--- config.mk ---
export PLATFORM = asap7
export DESIGN_NAME = fifo_rd_stream
export DESIGN_NICKNAME = d
export VERILOG_FILES = /design/src/rtl/fifo_rd_stream.sv
export SDC_FILE = /design/constraint.sdc
export NUM_CORES = 1
export LEC_CHECK = 0
export BUFFER_PORTS_ARGS = -buffer_cell BUFx2_ASAP7_75t_R
export CAP_MARGIN = 40
export CORE_MARGIN = 2.5
export CORE_UTILIZATION = 55
export CORNER = TC
export CTS_BUF_LIST = BUFx16f_ASAP7_75t_R
export CTS_CLUSTER_SIZE = 16
export DETAILED_ROUTE_END_ITERATION = 10
export PLACE_DENSITY = 0.88
export REMOVE_ABC_BUFFERS = 1
export SYNTH_ARGS = -nofsm -noshare
export SYNTH_HDL_FRONTEND = slang
export SYNTH_SLANG_ARGS = --single-unit
--- constraint.sdc ---
# times in ps, capacitances in fF
create_clock -name i_clk -period 365 [get_ports i_clk]
set_input_delay 54.75 -clock i_clk [delete_from_list [all_inputs] [get_ports i_clk]]
set_output_delay 54.75 -clock i_clk [all_outputs]
set_load 5 [all_outputs]
--- src/rtl/fifo_rd_stream.sv ---
// Read-side master for a show-ahead FIFO: pops words into a 2-entry buffer and
// presents them as a valid/ready stream framed into fixed-length packets.
module fifo_rd_stream #(
    parameter int WIDTH   = 16,
    parameter int PKT_LEN = 4,
    parameter int CW      = 8
) (
    input  logic             i_clk,
    input  logic             i_rst,
    input  logic             i_flush,
    input  logic [WIDTH-1:0] i_fifo_rdata,
    input  logic             i_fifo_empty,
    output logic             o_fifo_pop,
    output logic             o_valid,
    output logic [WIDTH-1:0] o_data,
    output logic             o_last,
    input  logic             i_ready,
    output logic [CW-1:0]    o_pkt_cnt
);

    localparam int            BW        = (PKT_LEN > 1) ? $clog2(PKT_LEN) : 1;
    localparam logic [BW-1:0] LAST_BEAT = BW'(PKT_LEN - 1);

    logic [WIDTH-1:0] r_head;
    logic [WIDTH-1:0] r_tail;
    logic [1:0]       r_count;
    logic [BW-1:0]    r_beat;
    logic [CW-1:0]    r_pkt_cnt;

    logic w_pop;
    logic w_hs;
    logic w_beat_last;

    // Pop depends only on registered occupancy and FIFO/flush/reset flags, never on i_ready.
    assign w_pop       = !i_rst && !i_fifo_empty && !i_flush && (r_count != 2'd2);
    assign w_hs        = o_valid && i_ready;
    assign w_beat_last = (r_beat == LAST_BEAT);

    assign o_fifo_pop = w_pop;
    assign o_valid    = (r_count != 2'd0);
    assign o_data     = r_head;
    assign o_last     = o_valid && w_beat_last;
    assign o_pkt_cnt  = r_pkt_cnt;

    always_ff @(posedge i_clk or posedge i_rst) begin
        if (i_rst) begin
            r_head    <= '0;
            r_tail    <= '0;
            r_count   <= 2'd0;
            r_beat    <= '0;
            r_pkt_cnt <= '0;
        end else if (i_flush) begin
            r_count <= 2'd0;
            r_beat  <= '0;
        end else begin
            if (w_hs && (r_count == 2'd2)) begin
                r_head <= r_tail;
            end
            // Incoming word lands in head when head is free or retiring this cycle.
            if (w_pop) begin
                if ((r_count == 2'd0) || ((r_count == 2'd1) && w_hs)) begin
                    r_head <= i_fifo_rdata;
                end else begin
                    r_tail <= i_fifo_rdata;
                end
            end
            case ({w_pop, w_hs})
                2'b10:   r_count <= r_count + 2'd1;
                2'b01:   r_count <= r_count - 2'd1;
                default: r_count <= r_count;
            endcase
            if (w_hs) begin
                if (w_beat_last) begin
                    r_beat    <= '0;
                    r_pkt_cnt <= r_pkt_cnt + CW'(1);
                end else begin
                    r_beat <= r_beat + BW'(1);
                end
            end
        end
    end

endmodule
# Word-level counts from Yosys, hierarchy flattened

Index checks and enable logic that the tools add are counted.

Logic and storage cells: 42
Output and inout bits: 27
Input bits: 21
Flip-flop bits (word level): 44

Multiplexer cells: 8
Reductions and logical operators: 17
Bitwise gates (word level): 2
Add/sub/neg operators: 4
Eq/ne operators: 6

Operators by type and width:

| kind                  | count |
|---|---|
| $mux W16              | 3 |
| $add A8 B1 Y8 const B | 1 |
| $mux W2               | 4 |
| $logic_and A1 B1 Y1   | 7 |
| $eq A2 B2 Y1 const B  | 3 |
| $reduce_and A3 Y1     | 2 |
| $add A2 B1 Y2 const B | 2 |
| $eq A2 B1 Y1 const B  | 2 |
| $pmux W2 S2           | 1 |
| $reduce_bool A2 Y1    | 2 |
| $logic_not A1 Y1      | 3 |
| $reduce_bool A3 Y1    | 1 |
| $logic_not A2 Y1      | 1 |
| $ne A2 B2 Y1 const B  | 1 |
| $not A1 Y1            | 2 |
| $sub A2 B1 Y2 const B | 1 |
| $logic_or A1 B1 Y1    | 1 |

# Longest topological paths before layout

Gate-level depths: netlist (run 1).

Depth after elaboration: 7
Mapped depth: 8
Gate-level depth less buffers: 4

# Least setup slack after synthesis (run 1)

OpenSTA, ideal clock, no wires.

Kind: flip-flop to flip-flop
Start: register r_count[0]
End: register r_head[8] (netlist: o_data[8])
Data required time: 336.4 ps
Clock period less this slack: 274.0 ps
Library setup time: 28.6 ps
Buffers on the path: 2
Stages on the path, launching flop included: 7
Arrival: 245.4 ps
Slack: 91.0 ps
Cells stage by stage: DFFASRHQNx1 OR2x2 AND4x1 BUFx3 BUFx2 AOI22x1 OAI22x1

Cells in the longest elaborated chain, start to end: 6
Elaborated cells between the ends (all ways): 13
Those cells by class: 3 x eq/ne; 3 x mux; 7 x reduce/logical

RTL lines:

| what                                           | RTL line | text |
|---|---|---|
| from (decl)                                    | 26       | `logic [1:0] r_count;` |
| from (signal assigned)                         | 68       | `2'b10: r_count <= r_count + 2'd1;` |
| from (signal assigned)                         | 69       | `2'b01: r_count <= r_count - 2'd1;` |
| from (signal assigned)                         | 70       | `default: r_count <= r_count;` |
| $reduce_bool A2 Y1                             | 40       | `assign o_valid = (r_count != 2'd0);` |
| $logic_and A1 B1 Y1                            | 36       | `assign w_hs = o_valid && i_ready;` |
| $logic_and A1 B1 Y1, on equally long branches  | 56, 61   |  |
| $mux W16 or $logic_or A1 B1 Y1 (tied branches) | 56, 61   |  |
| $mux W16                                       | 61       | `if ((r_count == 2'd0) \|\| ((r_count == 2'd1) && w_hs)) begin` |
| $mux W16 *                                     | 60       | `if (w_pop) begin` |
| to (signal assigned)                           | 57       | `r_head <= r_tail;` |
| to (signal assigned)                           | 62       | `r_head <= i_fifo_rdata;` |
| to (decl)                                      | 24       | `logic [WIDTH-1:0] r_head;` |

Every way passes the cells marked *; elsewhere a longest branch is shown, timed or not.
A chain may end at the register's enable or synchronous reset.

# Final worst setup path (run 1)

Start: register r_count[1]
End: register r_pkt_cnt[7] (netlist: o_pkt_cnt[7])

Cells in the longest elaborated chain, start to end: 3

RTL lines:

| what                               | RTL line | text |
|---|---|---|
| $reduce_bool A2 Y1                 | 40       |  |
| $logic_and A1 B1 Y1                | 36       |  |
| $reduce_and A3 Y1 (no source line) | -        |  |
| to (signal assigned)               | 75       | `r_pkt_cnt <= r_pkt_cnt + CW'(1);` |
| to (decl)                          | 28       | `logic [CW-1:0] r_pkt_cnt;` |

No other way between the ends.

==> results.ini, run 1 <==
[routing]
route.antenna.remaining_nets=0
totalWireLength_um=632
routed-via-count=2187
routedWlPerCell_um=1.79
post-route-drc-count=0
drt_pre_antenna_iters=4
drt-vias-per-instance=6.20
initialDrtViolationCount=66

[sta]
hold-worst-slack_ps=36.6
worst_slack_ps=87.9
maxClockFrequency_ghz=3.61
skew_ps=2.72
max-slew-margin-rel=0.395
grt_setup_unrepaired=false
setup_viol=0
hold_viol=0
min_period_over_period=0.759
timing.final.crit_period_ps=277
tightest_slew_ps=194
maxSlewViolCount=0

[grt]
grt_first_pass_wirelength_mm=1.03
grt_overflow_total=0
grt_start_max_net_pins=45
first_global_vias=2007
total_routing_usage_reported_by_global_routing=0.0485

[critical_path]
worstPathCellList=AO21x2 > OR4x1 > OR5x1 > XNOR2x1
critical_path.max_stage_delay_ps=82
worst_ep_required_time_ps=387
worstRegToRegCells=4
critical_path.endpoint_type=register
critical_path.startpoint_type=register
timing.critical_path.arrival_ps=299
timing_worst_setup_path_type=reg2reg
critPathSlowestCell=DFFASRHQNx1_ASAP7_75t_R
reg2reg_from=r_count[1]
cp_max_fo=8
r2r_setup_slack_ps=88
worst_r2r_endpoint=o_pkt_cnt[7]

[run_status]
outcome=finished clean

[yosys]
netlist_area_sq_um=32.6
yosysMostFrequentCell=INVx1_ASAP7_75t_R
fraction_of_synthesis_flops_using_an_asynchronous_set_or_reset_pin=1.00
synth_area_per_cell_sq_um=0.154
synth.area.top_cells=DFFASRHQNx1_ASAP7_75t_R 51%, AOI22x1_ASAP7_75t_R 7.2%, OAI22x1_ASAP7_75t_R 7.2%
synthDistinctLibCells=27
fraction_of_post_synthesis_cell_area_in_the_top_cell_type_by_area=0.512
yosys.area.top_type=DFFASRHQNx1_ASAP7_75t_R
dominantRegCellSynth=DFFASRHQNx1_ASAP7_75t_R
post_synth_inst_count=212
ys.warnings.count=1
synth.ff_latch_count=44
synth.top_cells.by_count=45 x INVx1_ASAP7_75t_R, 44 x DFFASRHQNx1_ASAP7_75t_R, 19 x NAND2x1_ASAP7_75t_R, 18 x OA21x2_ASAP7_75t_R
share_of_synthesized_area_occupied_by_flip_flops_and_latches=0.512

[die]
design.core.area_sq_um=55.5
row_count=27
fp.dieW_um=12.7
chipHeight_um=12.7
top_level_ports=48
design.die.area_sq_um=161
floorplan.initialDensity=0.587

[placement]
dpl_worst_slack_ps=84.8
dp.cells=345
place_hpwl_um=460
gpl.final_weighted_congestion=0.526
port-buffer-count=47

[job]
cap_violations=0

[clock_network]
clockRootBuffer=BUFx16f_ASAP7_75t_R
clock_sinks=44
postCtsSetupRepairBufs=0
cts_tree=done
insertion_delay_ps=41
buffers_from_clock_root_to_sink_at_most=2
cts_htree_levels=2
cts.repair.resized=0
cts_inserted_buffers=5
cts.reportedPaths.clkPinSlew_ps=11
ctsHoldBuffers=0

[final_layout]
antenna-diode-count=0
layout.nets=319
drive_gt1_frac=0.294
growth_of_design_area_from_synthesis_to_finish_pct=23.1
stdcell_count=353

[min_path]
hold-path-cell-count=2
hold_path_startpoint=i_flush
min-delay-path-class=in2reg
min_to=o_data[4]

[power]
ir_drop_mv=3.11
p_leak_nw=28.5
power_density_nw_per_um2=10100

## worst max-delay path by stage
stage                        end  startpoint
finish              o_pkt_cnt[7]  r_count[1]
global route        o_pkt_cnt[7]  r_count[1]
CTS                 o_pkt_cnt[7]  r_count[1]
detailed placement  o_pkt_cnt[7]  r_count[1]
global placement    o_pkt_cnt[7]  r_count[1]
floorplan              o_data[0]  r_count[0]
## final cells by class
cell class | instances | area (sq um)
well taps | 54 | 1.57
multi-input cells | 107 | 12.3
fillers | 299 | 15.4
inverters | 45 | 1.98
clock buffers | 5 | 1.60
clock inverters | 3 | 0.190
repair buffers | 51 | 3.78
flip-flops and latches | 44 | 16.7
tie cells | 44 | 1.92
## metrics by stage
step / area [sq um] / utilization / power [mW] / setup TNS (ps)
floorplan: 32.9 / - / 0.226 / -28.5
global placement: 38.3 / 0.690 / 0.253 / 0
detailed placement: 38.3 / 0.690 / 0.255 / 0
CTS: 40.1 / 0.722 / 0.407 / 0
global route: 40.1 / 0.722 / 0.416 / 0
finish: 40.1 / 0.722 / 0.405 / 0
## logic make-up (layout without fill, tap and decap cells)
group	after synthesis	in the layout	share of synthesized area
buffers and inverters	60	104	0.107
AO/OA/AOI/OAI	58	58	0.224
flip-flops	44	44	0.512
AND/OR/NAND/NOR	42	42	0.119
XOR/XNOR	7	7	0.0358
other	1	44	0.00134
## layout by cell type (no fill, tap or decap), drive strengths merged, types with 5 or more instances in the layout
master | synthesis | routed
AO21 | 5 | 5
AOI22 | 16 | 16
BUF | 15 | 56
DFFASRHQN | 44 | 44
INV | 45 | 48
NAND2 | 19 | 19
OA21 | 18 | 18
OAI22 | 16 | 16
OR4 | 5 | 5
TIEHI | 1 | 44
XNOR2 | 7 | 7
## routing by layer
metal / share of wire / global-route usage / vias up / routed length [um]
M1: - / - / 814 / -
M2: 0.37 / 0.106 / 1209 / 232
M3: 0.44 / 0.0821 / 134 / 277
M4: 0.15 / 0.0315 / 30 / 93
M5: 0.046 / 0.0197 / 0 / 29
M6: 0 / 0 / 0 / 0
M7: 0 / 0 / - / 0
## report_power, final
| group | switching (mW) | internal, mW | leakage, nW | total, mW |
|---|---|---|---|---|
| clock | 0.0560 | 0.0970 | 2.74 | 0.153 |
| sequential | 0.0158 | 0.143 | 7.79 | 0.159 |
| combinational | 0.0563 | 0.0359 | 18.0 | 0.0923 |
| total | 0.128 | 0.276 | 28.5 | 0.405 |
## worst max-delay path: cells and delay by family (launching register included)
kind	cells	cell delay [ps]
AO/OA/AOI/OAI	1	41
XOR/XNOR	1	14
flip-flops	1	82
AND/OR/NAND/NOR	2	121
## flip-flops by register name, summed over array words and instances, names as in the netlist
signal / count
o_pkt_cnt: 8
o_data: 16
r_beat: 2
r_count: 2
r_tail: 16
(Power assumes the default switching activity.)
==> run 2: changes to the inputs <==
==> constraint.sdc (replaced) <==
# times in ps, capacitances in fF
create_clock -name i_clk -period 266 [get_ports i_clk]
set_input_delay 39.9 -clock i_clk [delete_from_list [all_inputs] [get_ports i_clk]]
set_output_delay 39.9 -clock i_clk [all_outputs]
set_load 5 [all_outputs]
==> run 2 against run 1 <==
Against the previous run: routed wire length up 4.7%; core utilization up 0.95 points; critical path type unchanged; via count unchanged; final area up 1.3%; critical endpoint unchanged.
==> results.ini, run 2 (same netlist as run 1, synthesis figures left out) <==
[final_layout]
drive_gt1_frac=0.300
area_taken_by_multi_input_logic_gates_sq_um=12.3
antenna-diode-count=0
mostFrequentLayoutCells=47 x BUFx2_ASAP7_75t_R, 45 x INVx1_ASAP7_75t_R, 44 x DFFASRHQNx1_ASAP7_75t_R, 44 x TIEHIx1_ASAP7_75t_R, 19 x NAND2x1_ASAP7_75t_R
fillerInstances=274
layout.nets=324
layout.cells.most_common=BUFx2_ASAP7_75t_R
stdcell_count=357
growth_of_design_area_from_synthesis_to_finish_pct=24.7
ff_latch_area_sq_um=16.7
utilization=0.732

[grt]
m2_usage=0.107
grt.m3_usage=0.0935
first_global_vias=2147
grt.m4_usage=0.0271
grt_first_pass_wirelength_mm=1.07
total_routing_usage_reported_by_global_routing=0.0503
grt_start_max_net_pins=45
grt.busiest_layer=M2
grt_overflow_total=0

[routing]
m4_length_um=86
initialDrtViolationCount=63
route.antenna.remaining_nets=0
routedWlPerCell_um=1.85
drt_pre_antenna_iters=4
drt-vias-per-instance=6.13
post-route-drc-count=0
routedLengthm2_um=237
totalWireLength_um=662
wl_m3_um=306
routed-via-count=2187

[critical_path]
worstPathCellList=AO21x2 > OR4x1 > OR5x1 > XNOR2x1
cp_max_fo=8
r2r_setup_slack_ps=16
timing.critical_path.arrival_ps=272
critical_path.startpoint_type=register
reg2reg_from=r_beat[0]
worst_r2r_endpoint=o_pkt_cnt[7]
worst_ep_required_time_ps=287
critical_path.max_stage_delay_ps=62
timing_worst_setup_path_type=reg2reg
critPathSlowestCell=OR4x1_ASAP7_75t_R
critical_path.endpoint_type=register
worstRegToRegCells=4

[min_path]
hold_path_startpoint=i_fifo_rdata[14]
min_to=o_data[14]
min-delay-path-class=in2reg
hold-path-cell-count=3

[sta]
setup_viol=0
grt_setup_unrepaired=false
max-slew-margin-rel=0.378
min_period_over_period=0.941
maxSlewViolCount=0
tightest_slew_ps=199
maxClockFrequency_ghz=4.00
skew_ps=2.63
hold_viol=0
timing.final.crit_period_ps=250

[clock_network]
clock_sinks=44
cts_htree_levels=2
cts_inserted_buffers=5
cts.repair.resized=0
cts.reportedPaths.clkPinSlew_ps=11
insertion_delay_ps=40
postCtsSetupRepairBufs=0
cts_tree=done
clockRootBuffer=BUFx16f_ASAP7_75t_R
ctsHoldBuffers=0
buffers_from_clock_root_to_sink_at_most=2

[placement]
place_hpwl_um=507
gpl.final_weighted_congestion=0.529
dp.cells=350
port-buffer-count=47

[die]
design.die.area_sq_um=161
top_level_ports=48
design.core.area_sq_um=55.5
chipHeight_um=12.7
fp.dieW_um=12.7
row_count=27
floorplan.initialDensity=0.587

[power]
p_leak_nw=29.9
ir_drop_mv=5.86
power_density_nw_per_um2=13600

[run_status]
outcome=finished clean

[job]
cap_violations=0

[run 2: changes by cell type in the layout (fill, tap and decap cells not counted)]
cell and change:
INVx3_ASAP7_75t_R -1, INVx1_ASAP7_75t_R +1, BUFx6f_ASAP7_75t_R +3, BUFx3_ASAP7_75t_R +2
INVx2_ASAP7_75t_R -1
[run 2: per-layer routing]
layer / share of wire / up-vias
M1: - / 820
M2: 0.36 / 1182
M3: 0.46 / 156
M4: 0.13 / 27
M5: 0.050 / 2
M6: 0 / 0
M7: 0 / -
[run 2: critical path: cells and delay by family, from the launching register on]
family	cells	cell delay (ps)
AOI/OAI and AO/OA	1	34
xor gates and xnor gates	1	14
DFF	1	61
and+or+nand+nor	2	121
[run 2: through the flow]
step	setup slack [ps]	cell area [sq um]	hold slack [ps]	power [mW]	TNS, ps
5_1_grt	8.92	40.6	23.1	0.569	0
4_1_cts	15.3	40.6	23.7	0.555	0
3_5_place_dp	11.7	38.9	57.7	0.352	0
6_report	15.7	40.6	24.2	0.552	0
2_1_floorplan	-101	32.9	35.6	0.309	-1620
3_3_place_gp	16.9	38.9	56.8	0.348	0
[run 2: how the worst max path moves through the flow]
stage                     from      endpoint  slack (ps)  cells after the start
detailed placement   r_beat[0]  o_pkt_cnt[7]          12                      4
CTS                  r_beat[0]  o_pkt_cnt[7]          15                      4
finish               r_beat[0]  o_pkt_cnt[7]          16                      4
floorplan           r_count[0]     o_data[0]        -101                      4
global placement     r_beat[0]  o_pkt_cnt[7]          17                      4
global route         r_beat[0]  o_pkt_cnt[7]           9                      4
[run 2: layout make-up]
| type | count | share of cell area |
|---|---|---|
| clock buffer | 5 | 0.0395 |
| clock inverter | 2 | 0.00251 |
| inverter | 45 | 0.0488 |
| multi-input combinational | 107 | 0.304 |
| sequential | 44 | 0.411 |
| tap | 54 | 0.0388 |
| tie | 44 | 0.0474 |
| timing repair buffer | 56 | 0.108 |
[run 2: power by group]
| part | switching, mW | internal [mW] |
|---|---|---|
| logic | 0.0786 | 0.0499 |
| registers | 0.0223 | 0.197 |
| clock network | 0.0727 | 0.131 |
| total | 0.174 | 0.378 |
